The PDK used here is IHP SG13G2 with a modified .lib file: the timing, capacitance and power values were changed, while the .lef, .gds and wire RC files are unchanged. All results below are for the modified .lib, and differ from what the original PDK gives.

[config.mk]
export PLATFORM = ihp-sg13g2
export DESIGN_NAME = rc5_decrypt
export DESIGN_NICKNAME = d
export VERILOG_FILES = /design/src/rtl/rc5_decrypt.sv
export SDC_FILE = /design/constraint.sdc
export NUM_CORES = 1
export LEC_CHECK = 0
export BUFFER_PORTS_ARGS = -buffer_cell sg13g2_buf_2
export CAP_MARGIN = 40
export CELL_PAD_IN_SITES_DETAIL_PLACEMENT = 0
export CELL_PAD_IN_SITES_GLOBAL_PLACEMENT = 1
export CORE_UTILIZATION = 45
export CTS_CLUSTER_DIAMETER = 30
export DETAILED_ROUTE_END_ITERATION = 10
export GPL_TIMING_DRIVEN = 0
export LIB_FILES = /design/modified/sg13g2_stdcell_typ_1p20V_25C.lib
export PLACE_DENSITY = 0.81
export RECOVER_POWER = 50
export SLEW_MARGIN = 30
export SYNTH_ARGS = -nofsm -noshare
export SYNTH_HDL_FRONTEND = slang
export SYNTH_SLANG_ARGS = --single-unit
[constraint.sdc]
create_clock -name clk -period 4.45 [get_ports clk]
set_input_delay 0.89 -clock clk [delete_from_list [all_inputs] [get_ports clk]]
set_output_delay 0.89 -clock clk [all_outputs]
set_load 0.05 [all_outputs]
[src/rtl/rc5_decrypt.sv]
// Iterative RC5-32 block decryptor: one full round per clock, one-cycle done pulse.
// The expanded key table and ciphertext are captured on the accepting edge.
module rc5_decrypt #(
  parameter int ROUNDS = 1
) (
  input  logic                          clk,
  input  logic                          reset,
  input  logic                          start,
  input  logic [32*(2*ROUNDS+2)-1:0]    S,
  input  logic [63:0]                   ct,
  output logic [63:0]                   pt,
  output logic                          busy,
  output logic                          done
);

  localparam int T = 2*ROUNDS + 2;

  typedef enum logic [1:0] {
    IDLE  = 2'd0,
    ROUND = 2'd1,
    FINAL = 2'd2
  } state_t;

  state_t              state_r, state_s;
  logic [3:0]          rnd_r, rnd_s;
  logic [31:0]         a_r, a_s;
  logic [31:0]         b_r, b_s;
  logic [32*T-1:0]     key_r, key_s;
  logic [63:0]         pt_r, pt_s;
  logic                busy_r, busy_s;
  logic                done_r, done_s;

  logic [31:0]         b_round_s;
  logic [31:0]         a_round_s;

  // Rotate right by the low five bits of the amount only.
  function automatic logic [31:0] rotr32(input logic [31:0] x, input logic [4:0] amt);
    logic [63:0] t;
    t = {x, x} >> amt;
    return t[31:0];
  endfunction

  // Table word select; the loop keeps the index width independent of T.
  function automatic logic [31:0] key_word(input logic [32*T-1:0] tbl, input logic [4:0] idx);
    logic [31:0] w;
    w = 32'd0;
    for (int k = 0; k < T; k++) begin
      w = (idx == 5'(k)) ? tbl[32*k +: 32] : w;
    end
    return w;
  endfunction

  assign b_round_s = rotr32(b_r - key_word(key_r, {rnd_r, 1'b1}), a_r[4:0]) ^ a_r;
  assign a_round_s = rotr32(a_r - key_word(key_r, {rnd_r, 1'b0}), b_round_s[4:0]) ^ b_round_s;

  // Next-state and datapath selection for the three-state sequencer.
  always_comb begin
    state_s = state_r;
    rnd_s   = rnd_r;
    a_s     = a_r;
    b_s     = b_r;
    key_s   = key_r;
    pt_s    = pt_r;
    busy_s  = busy_r;
    done_s  = 1'b0;
    case (state_r)
      IDLE: begin
        if (start) begin
          a_s     = ct[31:0];
          b_s     = ct[63:32];
          key_s   = S;
          rnd_s   = 4'(ROUNDS);
          busy_s  = 1'b1;
          state_s = ROUND;
        end else begin
          state_s = IDLE;
        end
      end
      ROUND: begin
        a_s   = a_round_s;
        b_s   = b_round_s;
        rnd_s = rnd_r - 4'd1;
        if (rnd_r == 4'd1) begin
          state_s = FINAL;
        end else begin
          state_s = ROUND;
        end
      end
      FINAL: begin
        pt_s    = {b_r - key_word(key_r, 5'd1), a_r - key_word(key_r, 5'd0)};
        done_s  = 1'b1;
        busy_s  = 1'b0;
        state_s = IDLE;
      end
      default: begin
        busy_s  = 1'b0;
        state_s = IDLE;
      end
    endcase
  end

  // State and datapath registers; reset aborts any operation in flight.
  always_ff @(posedge clk or negedge reset) begin
    if (!reset) begin
      state_r <= IDLE;
      rnd_r   <= 4'd0;
      a_r     <= 32'd0;
      b_r     <= 32'd0;
      key_r   <= '0;
      pt_r    <= 64'd0;
      busy_r  <= 1'b0;
      done_r  <= 1'b0;
    end else begin
      state_r <= state_s;
      rnd_r   <= rnd_s;
      a_r     <= a_s;
      b_r     <= b_s;
      key_r   <= key_s;
      pt_r    <= pt_s;
      busy_r  <= busy_s;
      done_r  <= done_s;
    end
  end

  assign pt   = pt_r;
  assign busy = busy_r;
  assign done = done_r;

endmodule

[ihp-sg13g2_excerpts/config.mk]
# From ihp-sg13g2/config.mk (excerpt)
# A value set with ?= is a default, which the design's own settings replace.
export DONT_USE_CELLS += \
sg13g2_lgcp_1 \
sg13g2_sighold \
sg13g2_slgcp_1 \
sg13g2_dfrbp_2
export IO_PLACER_V ?= Metal2
export IO_PLACER_H ?= Metal3
export CORE_MARGIN ?= 17.5
export PLACE_DENSITY ?= 0.65
export MIN_ROUTING_LAYER    ?= Metal2
export MAX_ROUTING_LAYER    ?= Metal5
[ihp-sg13g2_excerpts/tech.lef]
# From ihp-sg13g2/lef/sg13g2_tech.lef (excerpt)
LAYER Metal1
  TYPE ROUTING ;
  DIRECTION HORIZONTAL ;
  PITCH 0.42 ;
  WIDTH 0.16 ;
END Metal1
LAYER Metal2
  TYPE ROUTING ;
  DIRECTION VERTICAL ;
  PITCH 0.48 ;
  WIDTH 0.20 ;
END Metal2
LAYER Metal3
  TYPE ROUTING ;
  DIRECTION HORIZONTAL ;
  PITCH 0.42 ;
  WIDTH 0.20 ;
END Metal3
LAYER Metal4
  TYPE ROUTING ;
  DIRECTION VERTICAL ;
  PITCH 0.48 ;
  WIDTH 0.20 ;
END Metal4
LAYER Metal5
  TYPE ROUTING ;
  DIRECTION HORIZONTAL ;
  PITCH 0.42 ;
  WIDTH 0.20 ;
END Metal5
# From ihp-sg13g2/lef/sg13g2_stdcell.lef (excerpt)
SITE CoreSite
  CLASS CORE ;
  SIZE 0.48 BY 3.78 ;
END CoreSite
[ihp-sg13g2_excerpts/setRC.tcl]
# From ihp-sg13g2/setRC.tcl (excerpt)
# Resistance in kohm and capacitance in pF, per um of wire. Final timing uses extracted values instead.
set_layer_rc -layer Metal2 -resistance 2.53519E-03 -capacitance 1.69121E-04
set_layer_rc -layer Metal3 -resistance 1.54329E-03 -capacitance 1.82832E-04
set_layer_rc -layer Metal4 -resistance 6.31424E-04 -capacitance 1.66454E-04
set_layer_rc -layer Metal5 -resistance 6.84051E-04 -capacitance 8.57431E-05
set_wire_rc -signal -resistance 2.07259E-03 -capacitance 1.73072E-04
set_wire_rc -clock -resistance 2.48603E-03 -capacitance 1.44812E-04
[ihp-sg13g2_excerpts/modified/cells.lib]
/* modified .lib: these are not the original PDK's values */
/* Excerpt of the modified library that the flow read. It holds, for a selection of cell families,
   the type with the most instances after synthesis (run 1). It also covers part of the worst setup
   path after layout (run 1). Some of that path's arcs have their delay table, with only the index
   points near the path's slews and loads. Where several tables fit an arc's edges, the slowest sets
   its delay; tables that set no delay on this path are left out. Further tables are examples, with
   their first few index points only. Other cells, attributes and tables are omitted. */
/* /design/modified/sg13g2_stdcell_typ_1p20V_25C.lib (modified) */
library (sg13g2_stdcell_typ_1p20V_25C) {
  delay_model : table_lookup;
  capacitive_load_unit (1,pf);
  leakage_power_unit : "1pW";
  time_unit : "1ns";
  voltage_unit : "1V";
  input_threshold_pct_fall : 50;
  input_threshold_pct_rise : 50;
  nom_voltage : 1.2;
  output_threshold_pct_fall : 50;
  output_threshold_pct_rise : 50;
  slew_lower_threshold_pct_fall : 20;
  slew_lower_threshold_pct_rise : 20;
  slew_upper_threshold_pct_fall : 80;
  slew_upper_threshold_pct_rise : 80;
  power_lut_template (POWER_7x7ds1) {
    variable_1 : input_transition_time;
    variable_2 : total_output_net_capacitance;
  }
  lu_table_template (TIMING_DELAY_7x7ds1) {
    variable_1 : input_net_transition;
    variable_2 : total_output_net_capacitance;
  }
  power_lut_template (passive_POWER_7x1ds1) {
    variable_1 : input_transition_time;
  }
  cell (sg13g2_a21oi_1) {
    area : 9.072;
    cell_leakage_power : 153.399;
    pin (Y) {
      direction : "output";
      function : "!((A1*A2)+B1)";
      max_capacitance : 0.3;
    }
    pin (A1) {
      direction : "input";
      capacitance : 0.00434004;
      rise_capacitance : 0.00429972;
      fall_capacitance : 0.00438036;
    }
    pin (A2) {
      direction : "input";
      capacitance : 0.00439127;
      rise_capacitance : 0.00445798;
      fall_capacitance : 0.00432455;
    }
    pin (B1) {
      direction : "input";
      capacitance : 0.00414474;
      rise_capacitance : 0.00424627;
      fall_capacitance : 0.00404322;
    }
  }
  cell (sg13g2_a221oi_1) {
    area : 14.5152;
    pin (Y) {
      direction : "output";
      function : "!((A1*A2)+(B1*B2)+C1)";
      max_capacitance : 0.3;
      timing () {
        related_pin : "A2";
        timing_sense : negative_unate;
        timing_type : combinational;
        when : "(A1 * B1 * !B2 * !C1)";
        cell_rise (TIMING_DELAY_7x7ds1) {
          index_1 ("0.0186, 0.0966, 0.174");
          index_2 ("0.001, 0.0234, 0.039");
          values ( \
            "0.0794761, 0.213247, 0.305191", \
            "0.099755, 0.234368, 0.326451", \
            "0.113531, 0.250059, 0.342288" \
          );
        }
      }
    }
    pin (A1) {
      direction : "input";
      capacitance : 0.00427183;
      rise_capacitance : 0.0042354;
      fall_capacitance : 0.00430826;
    }
    pin (A2) {
      direction : "input";
      capacitance : 0.00432356;
      rise_capacitance : 0.00439309;
      fall_capacitance : 0.00425403;
    }
    pin (B1) {
      direction : "input";
      capacitance : 0.00421132;
      rise_capacitance : 0.00419934;
      fall_capacitance : 0.0042233;
    }
    pin (B2) {
      direction : "input";
      capacitance : 0.00434965;
      rise_capacitance : 0.00444276;
      fall_capacitance : 0.00425655;
    }
    pin (C1) {
      direction : "input";
      capacitance : 0.0041125;
      rise_capacitance : 0.00422405;
      fall_capacitance : 0.00400094;
    }
  }
  cell (sg13g2_and2_1) {
    area : 9.072;
    cell_leakage_power : 194.03;
    pin (X) {
      direction : "output";
      function : "(A*B)";
      max_capacitance : 0.3;
      timing () {
        related_pin : "A";
        timing_sense : positive_unate;
        timing_type : combinational;
        cell_rise (TIMING_DELAY_7x7ds1) {
          index_1 ("0.0186, 0.0966");
          index_2 ("0.001, 0.0234");
          values ( \
            "0.0417674, 0.0851017", \
            "0.0620469, 0.105994" \
          );
        }
      }
    }
    pin (A) {
      direction : "input";
      capacitance : 0.00305107;
      rise_capacitance : 0.00305324;
      fall_capacitance : 0.00304889;
    }
    pin (B) {
      direction : "input";
      capacitance : 0.00304334;
      rise_capacitance : 0.0031074;
      fall_capacitance : 0.00297929;
    }
  }
  cell (sg13g2_buf_1) {
    area : 7.2576;
    cell_leakage_power : 303.372;
    pin (X) {
      direction : "output";
      function : "A";
      max_capacitance : 0.3;
      timing () {
        related_pin : "A";
        timing_sense : positive_unate;
        timing_type : combinational;
        cell_rise (TIMING_DELAY_7x7ds1) {
          index_1 ("0.0186, 0.0966");
          index_2 ("0.0648, 0.108, 0.18");
          values ( \
            "0.198504, 0.301833, 0.474047", \
            "0.227633, 0.331121, 0.503251" \
          );
        }
      }
    }
    pin (A) {
      direction : "input";
      capacitance : 0.00282924;
      rise_capacitance : 0.00286591;
      fall_capacitance : 0.00279256;
    }
  }
  cell (sg13g2_dfrbpq_1) {
    area : 48.9888;
    cell_leakage_power : 1521.34;
    pin (Q) {
      direction : "output";
      function : "IQ";
      max_capacitance : 0.3;
      timing () {
        related_pin : "CLK";
        timing_sense : non_unate;
        timing_type : rising_edge;
        cell_fall (TIMING_DELAY_7x7ds1) {
          index_1 ("0.0186, 0.0966, 0.174");
          index_2 ("0.001, 0.0234");
          values ( \
            "0.157371, 0.2133", \
            "0.195732, 0.25179", \
            "0.221521, 0.277549" \
          );
        }
      }
    }
    pin (CLK) {
      direction : "input";
      capacitance : 0.00379446;
      rise_capacitance : 0.00406801;
      fall_capacitance : 0.00347532;
      internal_power () {
        rise_power (passive_POWER_7x1ds1) {
          index_1 ("0.0186, 0.0966");
          values ( \
            "0.0150236, 0.0144983" \
          );
        }
      }
    }
    pin (D) {
      direction : "input";
      capacitance : 0.00194488;
      rise_capacitance : 0.00193106;
      fall_capacitance : 0.00195872;
    }
    pin (RESET_B) {
      direction : "input";
      capacitance : 0.00696872;
      rise_capacitance : 0.00698233;
      fall_capacitance : 0.00695738;
    }
    ff (IQ,IQN) {
      clear : "RESET_B'";
      clocked_on : "CLK";
      next_state : "D";
    }
  }
  cell (sg13g2_inv_1) {
    area : 5.4432;
    cell_leakage_power : 90.7246;
    pin (Y) {
      direction : "output";
      function : "!(A)";
      max_capacitance : 0.3;
      timing () {
        related_pin : "A";
        timing_sense : negative_unate;
        timing_type : combinational;
        cell_rise (TIMING_DELAY_7x7ds1) {
          index_1 ("0.0186, 0.0966");
          index_2 ("0.001, 0.0234");
          values ( \
            "0.0158348, 0.0653706", \
            "0.0306717, 0.0980818" \
          );
        }
      }
    }
    pin (A) {
      direction : "input";
      capacitance : 0.00398576;
      rise_capacitance : 0.00405769;
      fall_capacitance : 0.00391384;
    }
  }
  cell (sg13g2_mux2_1) {
    area : 18.144;
    cell_leakage_power : 554.263;
    pin (X) {
      direction : "output";
      function : "(!S*A0)+(S*A1)";
      max_capacitance : 0.3;
      internal_power () {
        related_pin : "S";
        rise_power (POWER_7x7ds1) {
          index_1 ("0.0186, 0.0966");
          index_2 ("0.001, 0.0234, 0.039");
          values ( \
            "0.00889523, 0.00926822, 0.00929517", \
            "0.00880572, 0.0091598, 0.00921703" \
          );
        }
      }
    }
    pin (A0) {
      direction : "input";
      capacitance : 0.00375374;
      rise_capacitance : 0.00381106;
      fall_capacitance : 0.00369641;
    }
    pin (A1) {
      direction : "input";
      capacitance : 0.00389422;
      rise_capacitance : 0.00395132;
      fall_capacitance : 0.00383713;
    }
    pin (S) {
      direction : "input";
      capacitance : 0.00681792;
      rise_capacitance : 0.0068804;
      fall_capacitance : 0.00675544;
    }
  }
  cell (sg13g2_mux4_1) {
    area : 38.1024;
    pin (X) {
      direction : "output";
      function : "(A0*(!S0*!S1))+(A1*(S0*!S1))+(A2*(!S0*S1))+(A3*(S0*S1))";
      max_capacitance : 0.3;
      timing () {
        related_pin : "A1";
        timing_sense : positive_unate;
        timing_type : combinational;
        cell_rise (TIMING_DELAY_7x7ds1) {
          index_1 ("0.0186, 0.0966, 0.174");
          index_2 ("0.001, 0.0234");
          values ( \
            "0.0891877, 0.14233", \
            "0.112942, 0.16627", \
            "0.131638, 0.185573" \
          );
        }
      }
    }
    pin (A0) {
      direction : "input";
      capacitance : 0.00375624;
      rise_capacitance : 0.00381494;
      fall_capacitance : 0.00369754;
    }
    pin (A1) {
      direction : "input";
      capacitance : 0.00372565;
      rise_capacitance : 0.00378074;
      fall_capacitance : 0.00367057;
    }
    pin (A2) {
      direction : "input";
      capacitance : 0.00375442;
      rise_capacitance : 0.00381078;
      fall_capacitance : 0.00369806;
    }
    pin (A3) {
      direction : "input";
      capacitance : 0.00383779;
      rise_capacitance : 0.00389258;
      fall_capacitance : 0.003783;
    }
    pin (S0) {
      direction : "input";
      capacitance : 0.0111359;
      rise_capacitance : 0.0132714;
      fall_capacitance : 0.00900032;
    }
    pin (S1) {
      direction : "input";
      capacitance : 0.00677437;
      rise_capacitance : 0.00684896;
      fall_capacitance : 0.00669978;
    }
  }
  cell (sg13g2_nand2_1) {
    area : 7.2576;
    cell_leakage_power : 143.805;
    pin (Y) {
      direction : "output";
      function : "!(A*B)";
      max_capacitance : 0.3;
      timing () {
        related_pin : "B";
        timing_sense : negative_unate;
        timing_type : combinational;
        cell_fall (TIMING_DELAY_7x7ds1) {
          index_1 ("0.0966, 0.174");
          index_2 ("0.001, 0.0234");
          values ( \
            "0.053128, 0.146903", \
            "0.0658344, 0.17476" \
          );
        }
      }
    }
    pin (A) {
      direction : "input";
      capacitance : 0.00343426;
      rise_capacitance : 0.00348389;
      fall_capacitance : 0.00338462;
    }
    pin (B) {
      direction : "input";
      capacitance : 0.00354396;
      rise_capacitance : 0.00368428;
      fall_capacitance : 0.00340364;
    }
  }
  cell (sg13g2_nor2_1) {
    area : 7.2576;
    cell_leakage_power : 150.921;
    pin (Y) {
      direction : "output";
      function : "!(A+B)";
      max_capacitance : 0.3;
    }
    pin (A) {
      direction : "input";
      capacitance : 0.00425695;
      rise_capacitance : 0.00421705;
      fall_capacitance : 0.00429685;
    }
    pin (B) {
      direction : "input";
      capacitance : 0.00408668;
      rise_capacitance : 0.00418988;
      fall_capacitance : 0.00398348;
    }
  }
  cell (sg13g2_nor3_2) {
    area : 16.3296;
    pin (Y) {
      direction : "output";
      function : "!(A+B+C)";
      max_capacitance : 0.6;
      timing () {
        related_pin : "A";
        timing_sense : negative_unate;
        timing_type : combinational;
        cell_rise (TIMING_DELAY_7x7ds1) {
          index_1 ("0.0186, 0.0966");
          index_2 ("0.001, 0.0468, 0.078");
          values ( \
            "0.0537617, 0.211375, 0.317108", \
            "0.0730656, 0.232441, 0.338557" \
          );
        }
      }
    }
    pin (A) {
      direction : "input";
      capacitance : 0.00806357;
      rise_capacitance : 0.00797147;
      fall_capacitance : 0.00815566;
    }
    pin (B) {
      direction : "input";
      capacitance : 0.00805252;
      rise_capacitance : 0.00805021;
      fall_capacitance : 0.00805482;
    }
    pin (C) {
      direction : "input";
      capacitance : 0.00780059;
      rise_capacitance : 0.00804041;
      fall_capacitance : 0.00756076;
    }
  }
  cell (sg13g2_o21ai_1) {
    area : 9.072;
    cell_leakage_power : 205.157;
    pin (Y) {
      direction : "output";
      function : "!((A1+A2)*B1)";
      max_capacitance : 0.3;
      timing () {
        related_pin : "A1";
        timing_sense : negative_unate;
        timing_type : combinational;
        cell_rise (TIMING_DELAY_7x7ds1) {
          index_1 ("0.0186, 0.0966");
          index_2 ("0.001, 0.0234, 0.039");
          values ( \
            "0.05481, 0.183374, 0.271407", \
            "0.0781856, 0.209946, 0.298211" \
          );
        }
      }
      internal_power () {
        related_pin : "B1";
        rise_power (POWER_7x7ds1) {
          index_1 ("0.0186, 0.0966");
          index_2 ("0.001, 0.0234");
          values ( \
            "0.00169162, 0.0022046", \
            "0.00153842, 0.00196884" \
          );
        }
      }
    }
    pin (A1) {
      direction : "input";
      capacitance : 0.00340527;
      rise_capacitance : 0.00349882;
      fall_capacitance : 0.00331171;
    }
    pin (A2) {
      direction : "input";
      capacitance : 0.00337401;
      rise_capacitance : 0.00356282;
      fall_capacitance : 0.0031852;
    }
    pin (B1) {
      direction : "input";
      capacitance : 0.00324173;
      rise_capacitance : 0.00333262;
      fall_capacitance : 0.00315084;
    }
  }
  cell (sg13g2_or2_1) {
    area : 9.072;
    cell_leakage_power : 211.407;
    pin (X) {
      direction : "output";
      function : "(A+B)";
      max_capacitance : 0.3;
      timing () {
        related_pin : "A";
        timing_sense : positive_unate;
        timing_type : combinational;
        cell_rise (TIMING_DELAY_7x7ds1) {
          index_1 ("0.0186, 0.0966");
          index_2 ("0.001, 0.0234");
          values ( \
            "0.0445297, 0.0966494", \
            "0.073889, 0.126422" \
          );
        }
      }
    }
    pin (A) {
      direction : "input";
      capacitance : 0.00316;
      rise_capacitance : 0.0031479;
      fall_capacitance : 0.00317208;
    }
    pin (B) {
      direction : "input";
      capacitance : 0.00294031;
      rise_capacitance : 0.00300667;
      fall_capacitance : 0.00287395;
    }
  }
  cell (sg13g2_xnor2_1) {
    area : 14.5152;
    cell_leakage_power : 317.47;
    pin (Y) {
      direction : "output";
      function : "!(A^B)";
      max_capacitance : 0.3;
    }
    pin (A) {
      direction : "input";
      capacitance : 0.00556557;
      rise_capacitance : 0.00559843;
      fall_capacitance : 0.00553271;
    }
    pin (B) {
      direction : "input";
      capacitance : 0.00503743;
      rise_capacitance : 0.00505851;
      fall_capacitance : 0.00501634;
    }
  }
  cell (sg13g2_xor2_1) {
    area : 14.5152;
    pin (X) {
      direction : "output";
      function : "(A^B)";
      max_capacitance : 0.3;
      timing () {
        related_pin : "A";
        timing_sense : positive_unate;
        timing_type : combinational;
        when : "!B";
        cell_rise (TIMING_DELAY_7x7ds1) {
          index_1 ("0.0186, 0.0966");
          index_2 ("0.001, 0.0234, 0.039");
          values ( \
            "0.0531582, 0.152174, 0.219107", \
            "0.0804395, 0.178953, 0.246053" \
          );
        }
      }
    }
    pin (A) {
      direction : "input";
      capacitance : 0.00568782;
      rise_capacitance : 0.00575551;
      fall_capacitance : 0.00562011;
    }
    pin (B) {
      direction : "input";
      capacitance : 0.00508425;
      rise_capacitance : 0.0051646;
      fall_capacitance : 0.00500391;
    }
  }
}
The following results are with the modified .lib, not the original.
Word level (Yosys, flattened, before mapping)
Index checks and enable logic that the tools add are counted.
{ "totals": {"out_inout_bits": 66, "mem_bits_rw": 0, "reg_bits": 264, "latchBits": 0, "mem_count": 0, "in_bits": 195, "rom_bits": 0} }
{ "classes": {"n_eq_ne": 4, "reduce_logical": 6, "div_mod_pow": 0, "n_lt_le_gt_ge": 0, "mul": 0, "shift": 2, "n_mux": 16, "bitwise_logic": 3, "add_sub_neg": 5} }
{ "ops": {"columns": ["operator", "count"], "rows": [
  ["$mux W32", 6],
  ["$pmux W32 S2", 2],
  ["$shr A64 B5 Y32", 2],
  ["$sub A32 B32 Y32", 4],
  ["$xor A32 B32 Y32", 2],
  ["$pmux W4 S2", 1],
  ["$reduce_and A2 Y1", 3],
  ["$eq A4 B1 Y1 const B", 1],
  ["$logic_not A4 Y1", 1],
  ["$mux W4", 1],
  ["$pmux W2 S2", 1],
  ["$sub A4 B1 Y4 const B", 1],
  ["$mux W1", 3],
  ["$eq A2 B1 Y1 const B", 1],
  ["$eq A2 B2 Y1 const B", 1],
  ["$logic_not A2 Y1", 1],
  ["$mux W2", 1],
  ["$ne A2 B2 Y1 const B", 1],
  ["$pmux W1 S2", 1],
  ["$reduce_bool A2 Y1", 1],
  ["$not A1 Y1", 1]
]} }

Longest topological paths before layout
Gate-level depths: netlist (run 1).
{ "depth": {"ltp_word": 9, "depth_mapped": 33, "mapped_depth_nobuf": 21} }

Worst setup path before layout (run 1)
OpenSTA, ideal clock, no wires.
{ "synth_path": {"kind": "reg-to-reg", "startpoint": "register rnd_r[2]", "endpoint": "register a_r[0]", "stages_incl_launch_ff": 31, "arrival_ps": 2909, "slack_ps": 1423, "t_required_ps": 4331, "path_cell_list": "dfrbpq_1 buf_8 nor3_2 buf_8 buf_16 nand2_1 xnor2_1 and2_1 buf_4 nand2_1 nor3_1 a221oi_1 or4_1 buf_8 and2_1 buf_1 o21ai_1 xor2_1 mux4_1 mux2_1 mux2_1 buf_2 nor2_1 buf_4 buf_4 mux4_1 mux2_1 a221oi_1 xnor2_1 o21ai_1 a21o_1"} }
{ "synth_between": {"elab_chain_cells": 9, "word_cells_on_any_way": 13} }
{ "synth_rtl": {"columns": ["element", "line", "text"], "rows": [
  ["start: declaration", "25", "logic [3:0] rnd_r, rnd_s;"],
  ["start signal: assignment", "115", "rnd_r <= rnd_s;"],
  ["$logic_not A4 Y1", "48", "w = (idx == 5'(k)) ? tbl[32*k +: 32] : w;"],
  ["$mux W32 (2 in a row)", "48", null],
  ["$sub A32 B32 Y32", "53", "assign b_round_s = rotr32(b_r - key_word(key_r, {rnd_r, 1'b1}), a_r[4:0]) ^ a_r;"],
  ["$shr A64 B5 Y32", "39", "t = {x, x} >> amt;"],
  ["$xor A32 B32 Y32", "53", null],
  ["$shr A64 B5 Y32", "39", null],
  ["$xor A32 B32 Y32 (*)", "54", "assign a_round_s = rotr32(a_r - key_word(key_r, {rnd_r, 1'b0}), b_round_s[4:0]) ^ b_round_s;"],
  ["$pmux W32 S2 (*)", "66", "case (state_r)"],
  ["end signal: assignment", "116", "a_r <= a_s;"],
  ["end: declaration", "26", "logic [31:0] a_r, a_s;"]
]} }
Every way passes the cells marked *; elsewhere a longest branch is shown, timed or not.
A chain may end at the register's enable or synchronous reset.

Worst setup path after layout (run 1)
{ "layout_path": {"startpoint": "register rnd_r[2]", "endpoint": "register a_r[18]"} }
Same word-level chain as after synthesis.

Use of the excerpt's cells after synthesis (run 1)
{ "synth_cells_by_type": {"columns": ["cell", "count", "area_um2"], "rows": [
  ["nand2_1", 366, 2656.3],
  ["o21ai_1", 305, 2767.0],
  ["mux2_1", 288, 5225.5],
  ["dfrbpq_1", 264, 12933.0],
  ["buf_1", 249, 1807.1],
  ["nor2_1", 240, 1741.8],
  ["a21oi_1", 210, 1905.1],
  ["xnor2_1", 184, 2670.8],
  ["inv_1", 105, 571.5],
  ["and2_1", 77, 698.5],
  ["a221oi_1", 65, 943.5],
  ["xor2_1", 64, 929.0],
  ["mux4_1", 45, 1714.6],
  ["or2_1", 38, 344.7],
  ["nor3_2", 5, 81.6],
  ["other types (22)", 723, 8051.9],
  ["total", 3228, 45042.1]
]} }

Slew, load and delay along the final worst setup path (run 1)
With extracted wires. A load is pins plus wire; the timer also models wire resistance, so a delay can differ from the table's value at that load.
{ "layout_path_start": {"kind": "reg-to-reg", "launch_clk_at_ns": 0.3051} }
{ "layout_path_arcs": {"columns": ["cell", "arc", "edge_in_out", "wire_delay_in_ns", "in_slew_ns", "fanout", "load_cap_pF", "cell_delay_ns", "out_arrival_ns"], "rows": [
  ["dfrbpq_1", "CLK->Q", "rise->fall", 0.0000, 0.0199, 1, 0.0115, 0.1842, 0.4892],
  ["buf_8", "A->X", "fall->fall", 0.0001, 0.0445, 5, 0.0289, 0.0733, 0.5626],
  ["nor3_2", "A->Y", "fall->rise", 0.0001, 0.0228, 1, 0.0123, 0.0936, 0.6563],
  ["buf_8", "A->X", "rise->rise", 0.0002, 0.0836, 8, 0.0800, 0.1009, 0.7574],
  ["buf_16", "A->X", "rise->rise", 0.0020, 0.0460, 3, 0.0265, 0.0638, 0.8231],
  ["buf_4", "A->X", "rise->rise", 0.0002, 0.0186, 8, 0.0809, 0.1161, 0.9395],
  ["buf_16", "A->X", "rise->rise", 0.0019, 0.0818, 3, 0.0462, 0.0819, 1.0232],
  ["buf_4", "A->X", "rise->rise", 0.0005, 0.0238, 8, 0.1054, 0.1336, 1.1573],
  ["buf_8", "A->X", "rise->rise", 0.0024, 0.1002, 3, 0.0658, 0.1018, 1.2615],
  ["buf_4", "A->X", "rise->rise", 0.0017, 0.0406, 8, 0.1162, 0.1436, 1.4068],
  ["nand2_2", "A->Y", "rise->fall", 0.0003, 0.1100, 4, 0.0226, 0.0977, 1.5047],
  ["a221oi_1", "A2->Y", "fall->rise", 0.0003, 0.0801, 1, 0.0091, 0.1442, 1.6492],
  ["[... 12 more ...]", null, null, null, null, null, null, null, null],
  ["buf_4", "A->X", "rise->rise", 0.0020, 0.1221, 3, 0.0296, 0.1255, 3.1513],
  ["buf_1", "A->X", "rise->rise", 0.0002, 0.0415, 8, 0.0744, 0.2291, 3.3807],
  ["a21oi_1", "A1->Y", "rise->fall", 0.0017, 0.2634, 1, 0.0080, 0.0984, 3.4808],
  ["a221oi_1", "A1->Y", "fall->rise", 0.0001, 0.0689, 1, 0.0088, 0.1306, 3.6115],
  ["buf_2", "A->X", "rise->rise", 0.0002, 0.1162, 2, 0.0242, 0.1166, 3.7282],
  ["and2_1", "A->X", "rise->rise", 0.0008, 0.0527, 1, 0.0052, 0.0588, 3.7878],
  ["buf_2", "A->X", "rise->rise", 0.0000, 0.0219, 4, 0.0281, 0.0850, 3.8729],
  ["mux4_1", "A1->X", "rise->rise", 0.0005, 0.0572, 4, 0.0222, 0.1512, 4.0246],
  ["mux4_1", "A3->X", "rise->rise", 0.0003, 0.0770, 1, 0.0182, 0.1516, 4.1766],
  ["xor2_1", "A->X", "rise->rise", 0.0006, 0.0653, 1, 0.0157, 0.1343, 4.3114],
  ["nand2_1", "B->Y", "rise->fall", 0.0004, 0.1139, 1, 0.0051, 0.0736, 4.3854],
  ["a22oi_1", "B1->Y", "fall->rise", 0.0000, 0.0786, 1, 0.0033, 0.0632, 4.4487]
]} }
{ "layout_capture": {"arrival_ns": 4.4487, "t_required_ns": 4.6292, "slack_ns": 0.1805} }

The following results are with the modified .lib, not the original.
==> results.md, run 1 <==
- Nets@finish: 4023
- Failing checks: fanout limit
- Post-detailed-route count of antenna-violating nets: 0
- Sequential element share of the synthesized area: 0.287
- Final-report setup violation count: 0
- Final setup slack of the worst path: 0.181 ns
- Run status: finished, violations left
- Worst EP arrival: 4.45 ns
- Pin slew with the least headroom to its limit: 0.495 ns
- Biggest area contributors in the synthesized netlist: dfrbpq_1 29%, mux2_1 12%, o21ai_1 6.1%, xnor2_1 5.9%, nand2_1 5.9%
- Max H-tree Level: 4
- Count of max-cap constraint violations: 0
- Synthesis-to-layout area growth: 22.3%
- Pin count of the biggest net entering global routing: 17
- Core area: 0.0991 sq mm
- Fin Hold WS: 0.274 ns
- Synth top area share: 0.287
- Critical Path Slowest Stage Cell: buf_1
- Commonest non-fill, non-tap cell in the layout: buf_1
- Final clock skew: 0.0151 ns
- Cell type with the highest aggregate area in the netlist: dfrbpq_1
- Average instance area after synthesis: 14.0 sq um
- DRT Wirelength: 149000 um
- Non-filler cells in the finished layout: 3897
- Metal4 Wirelength: 16200 um
- Max-slew violation count: 0
- Total iterations of the first detailed-routing run: 5
- WS Path Type: reg2reg
- Minimum clock period after layout: 4.27 ns
- Clock sink count: 264
- Post-DR wirelength/cell: 38.2 um
- Boundary pin count: 261
- N_taps: 0
- HPWL after DPL: 123000 um
- Synthesized netlist net count: 3423
- Number of synthesis warnings: 1
- # DRC: 0
- Wire length on Metal3: 65200 um
- Number of standard-cell rows in the floorplan: 83
- Number of register bits inferred by synthesis: 264
- Overall die area: 0.123 sq mm
- Number of distinct standard cells referenced by the synthesized netlist: 37
- Longest Clk Path Bufs: 3
- Combined global-route utilization of all metal layers: 0.153
- Cells after DPL: 3705
- Class of the worst hold path: reg2reg
- Endpoint required time on the critical path: 4.63 ns
- Worst-Skew Late Latency: 0.32 ns
- Final period util: 0.959
- Gate Count Post-Synth: 3228
- CTS tree: done
- Die Y: 351 um
- Metal2 Wirelength: 65400 um
- Prevailing post-synth register cell: dfrbpq_1
- Slew headroom: 0.803
- Largest stage delay, worst path: 0.23 ns
- Crit. End Element: flop
- Number of global-route vias before repair: 25.8k
- Overall via count from detail_route: 26.8k
- IO buf count: 260
- Antenna fix cells: 0
- Setup WS pre-CTS: -1.12 ns
- TritonCTS buffer count: 98
- Antenna violations before repair: 1
- CTS Root Buffer Type: buf_16
- Critical path startpoint category: flop
- Routed via count divided by cell count: 6.88
- Fraction of final layout cells with drive strength greater than 1: 0.136
- Clock-pin slew reported for the worst setup and hold paths after clock tree synthesis: 0.02 ns
- Grt total ovfl: 0
- Final core utilization: 0.556
- Number of max-fanout violations in the final report: 1
- Highest-count cells in the layout ignoring fill and taps: 511 x buf_1, 360 x nand2_1, 305 x o21ai_1, 288 x mux2_1, 272 x buf_2
- Highest net fanout along the worst path: 8
- Number of endpoints with negative hold slack in the final report: 0
- Violation count after the first detailed-routing iteration: 2313
- F_max: 0.234 GHz
- Initial cell density of the core: 0.455
- Die Width: 351 um
- Final RePlAce weighted congestion: 0.647
- First-pass GRT wire length: 209000 um
- Cell area after synthesis: 0.0450 sq mm
metrics by stage:
step	area (sq um)	setup TNS, ns
after floorplan	45000	0
after global placement	47400	-74.91
after detailed placement	49000	-34.84
after CTS	54900	0
after global routing	55100	-0.0321
final	55100	0
flip-flops by register name (all words and copies together) (netlist names):
| name | count |
|---|---|
| rnd_r | 4 |
| done | 1 |
| a_r | 32 |
| pt | 64 |
| busy | 1 |
| b_r | 32 |
| state_r | 2 |
| key_r | 128 |
logic make-up after synthesis:
| family | share of synthesized area |
|---|---|
| XOR/XNOR | 0.0799 |
| AO/OA/AOI/OAI | 0.159 |
| buffers and inverters | 0.0849 |
| AND/OR/NAND/NOR | 0.235 |
| flip-flops | 0.287 |
| multiplexers | 0.154 |
area by class of cell:
cell class | count | area (sq um)
Timing Repair Buffer | 500 | 4160
Fill cell | 5622 | 44000
Inverter | 105 | 572
Multi-Input combinational cell | 2506 | 28300
Clock inverter | 43 | 298
Sequential cell | 264 | 12900
Buffer | 353 | 3260
Clock buffer | 126 | 5520
Yosys cell counts (all sizes together), types with 45 or more instances:
cell type	instances
a21o	64
a21oi	216
a221oi	65
a22oi	58
and2	77
buf	353
dfrbpq	264
inv	105
mux2	288
mux4	45
nand2	372
nand2b	67
nand3	92
nand4	47
nor2	242
nor2b	50
nor3	96
o21ai	305
xnor2	184
xor2	64
critical path: cells and delay by family (launching register included):
kind	cells	cell delay (ns)
buffers and inverters	16	1.84
AO/OA/AOI/OAI	8	0.89
multiplexers	4	0.60
AND/OR/NAND/NOR	5	0.37
XOR/XNOR	2	0.23
flip-flops	1	0.18
repair_timing:
item,in CTS,in global routing
hold buffers,0,0
setup buffers,3,20
setup endpoints to repair,44,32
resized for setup,42,30
pin swaps,4,18
path summary, 6_finish.rpt:
check	start	endpoint	slack, ns	cells after the start
min	pt[44]$_DFFE_PN0P_	pt[44]$_DFFE_PN0P_	0.27	2
max reg2reg	rnd_r[2]$_DFFE_PN0P_	a_r[18]$_DFFE_PN0P_	0.18	35
max in group asynchronous	reset	a_r[14]$_DFFE_PN0P_	2.22	6
min reg2reg	pt[44]$_DFFE_PN0P_	pt[44]$_DFFE_PN0P_	0.27	2
min in group asynchronous	reset	key_r[0]$_DFFE_PN0P_	1.27	3
max	rnd_r[2]$_DFFE_PN0P_	a_r[18]$_DFFE_PN0P_	0.18	35
per-layer routing:
| layer | GRT usage | vias to the layer above | share of wire |
|---|---|---|---|
| Metal5 | 0.00574 | - | 0.014 |
| Metal4 | 0.0315 | 104 | 0.11 |
| Metal3 | 0.246 | 1410 | 0.44 |
| Metal2 | 0.341 | 12600 | 0.44 |
| Metal1 | - | 12700 | - |
Power of run 1 is not shown: default switching activity piles up to over one toggle a cycle in this logic, so the estimate is an artifact.
==> run 2, diff against run 1 <==
- CORE_UTILIZATION: 45 -> 40
- PLACE_DENSITY: 0.81 -> 0.74
The following results are with the modified .lib, not the original.
==> run 2 against run 1 <==
  * Largest cell class unchanged
  * The flow still finishes with violations (fanout limit)
  * Wire length increased by 3.0%
  * First-iteration DRC count down 7.0%
  * Critical path type unchanged
  * Flip-flop and latch count unchanged
  * Register-to-register slack got worse by 0.03 ns
==> results.md, run 2 (same netlist as run 1, synthesis figures left out) <==
- Grt Metal4 use: 0.0134
- Failing checks: fanout limit
- CTS tree: done
- Number of buffers added to fix hold violations after cts: 0
- Critical path startpoint category: flop
- WS Path Type: reg2reg
- Family with the most delay on the worst path: buffers and inverters
- Boundary pin count: 261
- Clock-pin slew reported for the worst setup and hold paths after clock tree synthesis: 0.02 ns
- Final period util: 0.966
- Overall die area: 0.137 sq mm
- Largest stage delay, worst path: 0.30 ns
- Highest-count cells in the layout ignoring fill and taps: 513 x buf_1, 363 x nand2_1, 305 x o21ai_1, 287 x mux2_1, 264 x dfrbpq_1
- Setup slack of the worst register-to-register path: 0.15 ns
- Count of max-cap constraint violations: 0
- Slew headroom: 0.774
- F_max: 0.233 GHz
- Antenna violations before repair: 1
- Die Y: 371 um
- # DRC: 0
- WHS Path Cells: 2
- Busiest layer in global routing: Metal2
- Grt total ovfl: 0
- Worst hold endpoint: pt[0]$_DFFE_PN0P_
- Worst EP arrival: 4.46 ns
- Worst flop-to-flop path startpoint: a_r[0]$_DFFE_PN0P_
- Area occupied by multi-input gates: 0.0284 sq mm
- Antenna fix cells: 0
- Hold Path Origin: pt[0]$_DFFE_PN0P_
- Number of standard-cell rows in the floorplan: 88
- Metal2 Wirelength: 69800 um
- Post-detailed-route count of antenna-violating nets: 0
- Nets@finish: 4039
- Fill count: 6734
- IO buf count: 260
- Clock sink count: 264
- RSZ-0062 raised after global routing: false
- Final-report setup violation count: 0
- Number of flip-flops under the largest register name: 128
- Buffers & Inverters on Critical Path: 16
- Final non-filler cell area: 0.0554 sq mm
- Run status: finished, violations left
- Core area: 0.111 sq mm
- Critical Path Slowest Stage Cell: buf_1
- Number of global-route vias before repair: 25.7k
- GRT Metal2 Usage: 0.326
- DRT Wirelength: 153000 um
- Initial cell density of the core: 0.404
- Pin slew with the least headroom to its limit: 0.566 ns
- Overall via count from detail_route: 26.7k
- Highest net fanout along the worst path: 8
- Crit. End Element: flop
- Endpoint required time on the critical path: 4.61 ns
- Depth of the worst register-to-register path: 26
- Metal4 Wirelength: 12500 um
- Final RePlAce weighted congestion: 0.612
- Number of max-fanout violations in the final report: 1
- Max H-tree Level: 4
- Max-slew violation count: 0
- Final clock skew: 0.0140 ns
- HPWL after DPL: 127000 um
- Metal3 Usage GRT: 0.236
- Commonest non-fill, non-tap cell in the layout: buf_1
- N_taps: 0
- Class of the worst hold path: reg2reg
- Combined global-route utilization of all metal layers: 0.142
- Worst-Skew Late Latency: 0.32 ns
- Violation count after the first detailed-routing iteration: 2151
- Die Width: 371 um
- Storage element area: 0.0129 sq mm
- Wire length on Metal3: 70100 um
- Cell repeated most along the worst path: buf_1
- Synthesis-to-layout area growth: 22.9%
- Fraction of final layout cells with drive strength greater than 1: 0.139
- Routed via count divided by cell count: 6.81
- Longest Clk Path Bufs: 3
- Total iterations of the first detailed-routing run: 5
- Reg2Reg Capture Point: a_r[5]$_DFFE_PN0P_
- Post-DR wirelength/cell: 39.2 um
- TritonCTS buffer count: 106
- Total cell area at the placement stage: 0.0490 sq mm
- Number of endpoints with negative hold slack in the final report: 0
- CTS Root Buffer Type: buf_16
- First-pass GRT wire length: 214000 um
- Minimum clock period after layout: 4.30 ns
- Top register by number of flip-flops: key_r
- Pin count of the biggest net entering global routing: 17
==> run 2: what timing repair did <==
action,CTS,global route
setup buffers,14,19
gates resized for setup,51,47
setup endpoints to repair,54,32
pin swaps,7,19
==> run 2: worst max path at each step <==
| stage | depth (start not counted) | slack [ns] | end | startpoint |
|---|---|---|---|---|
| 4_1_cts | 39 | 0.006 | a_r[5]$_DFFE_PN0P_ | rnd_r[0]$_DFFE_PN0P_ |
| 6_report | 26 | 0.15 | a_r[5]$_DFFE_PN0P_ | a_r[0]$_DFFE_PN0P_ |
| 2_1_floorplan | 30 | 1.42 | a_r[0]$_DFFE_PN0P_ | rnd_r[2]$_DFFE_PN0P_ |
| 5_1_grt | 35 | 0.02 | a_r[24]$_DFFE_PN0P_ | rnd_r[3]$_DFFE_PN0P_ |
| 3_3_place_gp | 1 | -0.60 | pt[48]$_DFFE_PN0P_ | reset |
| 3_5_place_dp | 34 | -1.26 | a_r[5]$_DFFE_PN0P_ | rnd_r[3]$_DFFE_PN0P_ |
==> run 2: final cells by class <==
class                      count  area share
clock inverter                51     0.00603
sequential                   264       0.234
multi-input combinational   2506       0.512
inverter                     105      0.0103
timing repair buffer         510      0.0797
clock buffer                 129      0.0994
buffer                       351      0.0587
==> run 2: layer usage <==
metal / part of all wire / vias up
Metal3: 0.46 / 1254
Metal2: 0.45 / 12600
Metal1: - / 12800
Metal5: 0.0069 / -
Metal4: 0.081 / 72
==> run 2: tightest hold or removal path: cells and delay by family, from the launching register on <==
kind / cells / cell delay, ns
AND/OR/NAND/NOR: 1 / 0.03
AO/OA/AOI/OAI: 1 / 0.03
flip-flops: 1 / 0.17
==> run 2: stage by stage <==
stage | setup TNS, ns | utilization | hold slack [ns] | setup slack, ns | instances
2_1_floorplan | 0 | - | 0.273 | 1.42 | 3228
3_3_place_gp | -92.52 | 0.425 | 0.270 | -0.597 | 3488
3_5_place_dp | -40.37 | 0.439 | 0.273 | -1.26 | 3705
4_1_cts | 0 | 0.494 | 0.278 | 0.00551 | 3899
5_1_grt | 0 | 0.497 | 0.287 | 0.0246 | 3916
6_report | 0 | 0.497 | 0.272 | 0.150 | 3916
Power of run 2 is left out for the same reason.
==> run 3, diff against run 2 <==
--- a/config.mk
+++ b/config.mk
@@ -11,4 +11,5 @@
 export CELL_PAD_IN_SITES_GLOBAL_PLACEMENT = 1
 export CORE_UTILIZATION = 40
+export CTS_BUF_LIST = sg13g2_buf_4
 export CTS_CLUSTER_DIAMETER = 30
 export DETAILED_ROUTE_END_ITERATION = 10
==> constraint.sdc (replaced) <==
create_clock -name clk -period 4.45 [get_ports clk]
set_input_delay 0.89 -clock clk [delete_from_list [all_inputs] [get_ports clk]]
set_output_delay 0.89 -clock clk [all_outputs]
set_load 0.02 [all_outputs]
The following results are with the modified .lib, not the original.
==> run 3 against run 2 <==
  * Cell count stayed put
  * Flip-flop and latch count stayed put
  * Global-route usage is 0.069 points lower
  * Via count is 0.40% lower
  * First-iteration DRC count is 5.2% higher
  * Largest cell class unchanged
  * Clock skew is 0.037 ns higher
  * The run still ends with fanout limit unresolved
==> results.md, run 3 (same netlist as run 1, synthesis figures left out) <==
- Run status: finished, violations left
- Failing checks: fanout limit
- WS Path Type: reg2reg
- CTS Root Buffer Type: buf_4
- Post-detailed-route count of antenna-violating nets: 0
- Number of buffers added to fix hold violations after cts: 0
- Fill count: 7052
- CTS tree: done
- Number of max-fanout violations in the final report: 1
- Worst EP arrival: 4.67 ns
- Largest stage delay, worst path: 0.21 ns
- Overall via count from detail_route: 26.6k
- Worst flop-to-flop path startpoint: rnd_r[2]$_DFFE_PN0P_
- Endpoint required time on the critical path: 4.78 ns
- Worst-Skew Late Latency: 0.50 ns
- Final-report setup violation count: 0
- Total iterations of the first detailed-routing run: 5
- Slew headroom: 0.792
- Family with the most delay on the worst path: buffers and inverters
- Final period util: 0.976
- Minimum clock period after layout: 4.34 ns
- Critical Path Slowest Stage Cell: nand4_1
- Overall die area: 0.137 sq mm
- Number of global-route vias before repair: 25.7k
- Initial cell density of the core: 0.404
- Clock sink count: 264
- IO buf count: 260
- Routed via count divided by cell count: 6.78
- Longest Clk Path Bufs: 3
- # DRC: 0
- Highest net fanout along the worst path: 8
- Synthesis-to-layout area growth: 14.5%
- First-pass GRT wire length: 213000 um
- Fin Hold WS: 0.276 ns
- Fraction of final layout cells with drive strength greater than 1: 0.138
- Violation count after the first detailed-routing iteration: 2262
- DRT Wirelength: 153000 um
- Boundary pin count: 261
- Final RePlAce weighted congestion: 0.612
- Max-slew violation count: 0
- Worst hold endpoint: pt[53]$_DFFE_PN0P_
- Clock-pin slew reported for the worst setup and hold paths after clock tree synthesis: 0.03 ns
- Setup slack of the worst register-to-register path: 0.11 ns
- Antenna violations before repair: 2
- Max H-tree Level: 4
- TritonCTS buffer count: 106
- Storage element area: 0.0129 sq mm
- Hold Path Origin: pt[53]$_DFFE_PN0P_
- Number of standard-cell rows in the floorplan: 88
- Critical path startpoint category: flop
- Reg2Reg Capture Point: a_r[5]$_DFFE_PN0P_
- Pin slew with the least headroom to its limit: 0.520 ns
- Final clock skew: 0.0511 ns
- Post-DR wirelength/cell: 39.0 um
- Buffers & Inverters on Critical Path: 21
- HPWL after DPL: 127000 um
- Die Y: 371 um
- Grt total ovfl: 0
- Class of the worst hold path: reg2reg
- Depth of the worst register-to-register path: 40
- Number of endpoints with negative hold slack in the final report: 0
- Die Width: 371 um
- Combined global-route utilization of all metal layers: 0.141
- Pin count of the biggest net entering global routing: 17
- Area occupied by multi-input gates: 0.0283 sq mm
- Core area: 0.111 sq mm
- Nets@finish: 4038
- F_max: 0.230 GHz
- N_taps: 0
- Highest-count cells in the layout ignoring fill and taps: 514 x buf_1, 362 x nand2_1, 305 x o21ai_1, 288 x mux2_1, 268 x buf_2
- Commonest non-fill, non-tap cell in the layout: buf_1
- Number of flip-flops under the largest register name: 128
- WHS Path Cells: 2
- Count of max-cap constraint violations: 0
- Top register by number of flip-flops: key_r
- Crit. End Element: flop
==> run 3: cell count changes in the layout (fill, tap and decap cells not counted), sizes merged <==
cell,delta
inv,+16
buf,-17
antennanp,+1
==> run 3: worst min-delay path, stage by stage, from the launching register on <==
cell and delay [ns]:
dfrbpq_1 0.18, nand2_1 0.03, o21ai_1 0.03
==> run 3: layout make-up <==
type | count | area share
Buffer | 352 | 0.0630
Inverter | 105 | 0.0111
Clock buffer | 113 | 0.0318
Sequential cell | 264 | 0.251
Multi-Input combinational cell | 2506 | 0.550
Timing Repair Buffer | 508 | 0.0840
Clock inverter | 67 | 0.00985
Antenna cell | 1 | 0.000106
==> run 3: worst max-delay path by stage <==
stage	from	endpoint	slack [ns]	depth (start not counted)
6_report	rnd_r[2]$_DFFE_PN0P_	a_r[5]$_DFFE_PN0P_	0.11	40
5_1_grt	rnd_r[3]$_DFFE_PN0P_	a_r[31]$_DFFE_PN0P_	-0.0009	41
4_1_cts	rnd_r[0]$_DFFE_PN0P_	a_r[5]$_DFFE_PN0P_	0.002	34
3_5_place_dp	rnd_r[3]$_DFFE_PN0P_	a_r[5]$_DFFE_PN0P_	-1.26	34
3_3_place_gp	reset	pt[48]$_DFFE_PN0P_	-0.60	1
2_1_floorplan	rnd_r[2]$_DFFE_PN0P_	a_r[0]$_DFFE_PN0P_	1.42	30
==> run 3: what timing repair did <==
item	4_1_cts	5_1_grt
resized for setup	50	39
endpoints found under the setup margin	54	32
pin swaps	7	14
setup buffers	14	17
==> run 3: layer usage <==
metal | global-route usage | vias to the layer above | routed length, um
Metal5 | 0.00162 | - | 762
Metal1 | - | 12800 | -
Metal2 | 0.323 | 12500 | 69200
Metal4 | 0.0139 | 39 | 12500
Metal3 | 0.236 | 1240 | 70300
==> run 3: through the flow <==
step / instances / area [sq um] / utilization / setup slack [ns] / setup TNS (ns)
floorplan: 3228 / 45000 / - / 1.42 / 0
global placement: 3488 / 47400 / 0.425 / -0.597 / -92.52
detailed placement: 3705 / 49000 / 0.439 / -1.26 / -40.37
CTS: 3899 / 51400 / 0.461 / 0.00229 / 0
global route: 3915 / 51600 / 0.463 / -0.000873 / -0.000873
finish: 3916 / 51600 / 0.463 / 0.109 / 0
Power of run 3 is left out for the same reason.
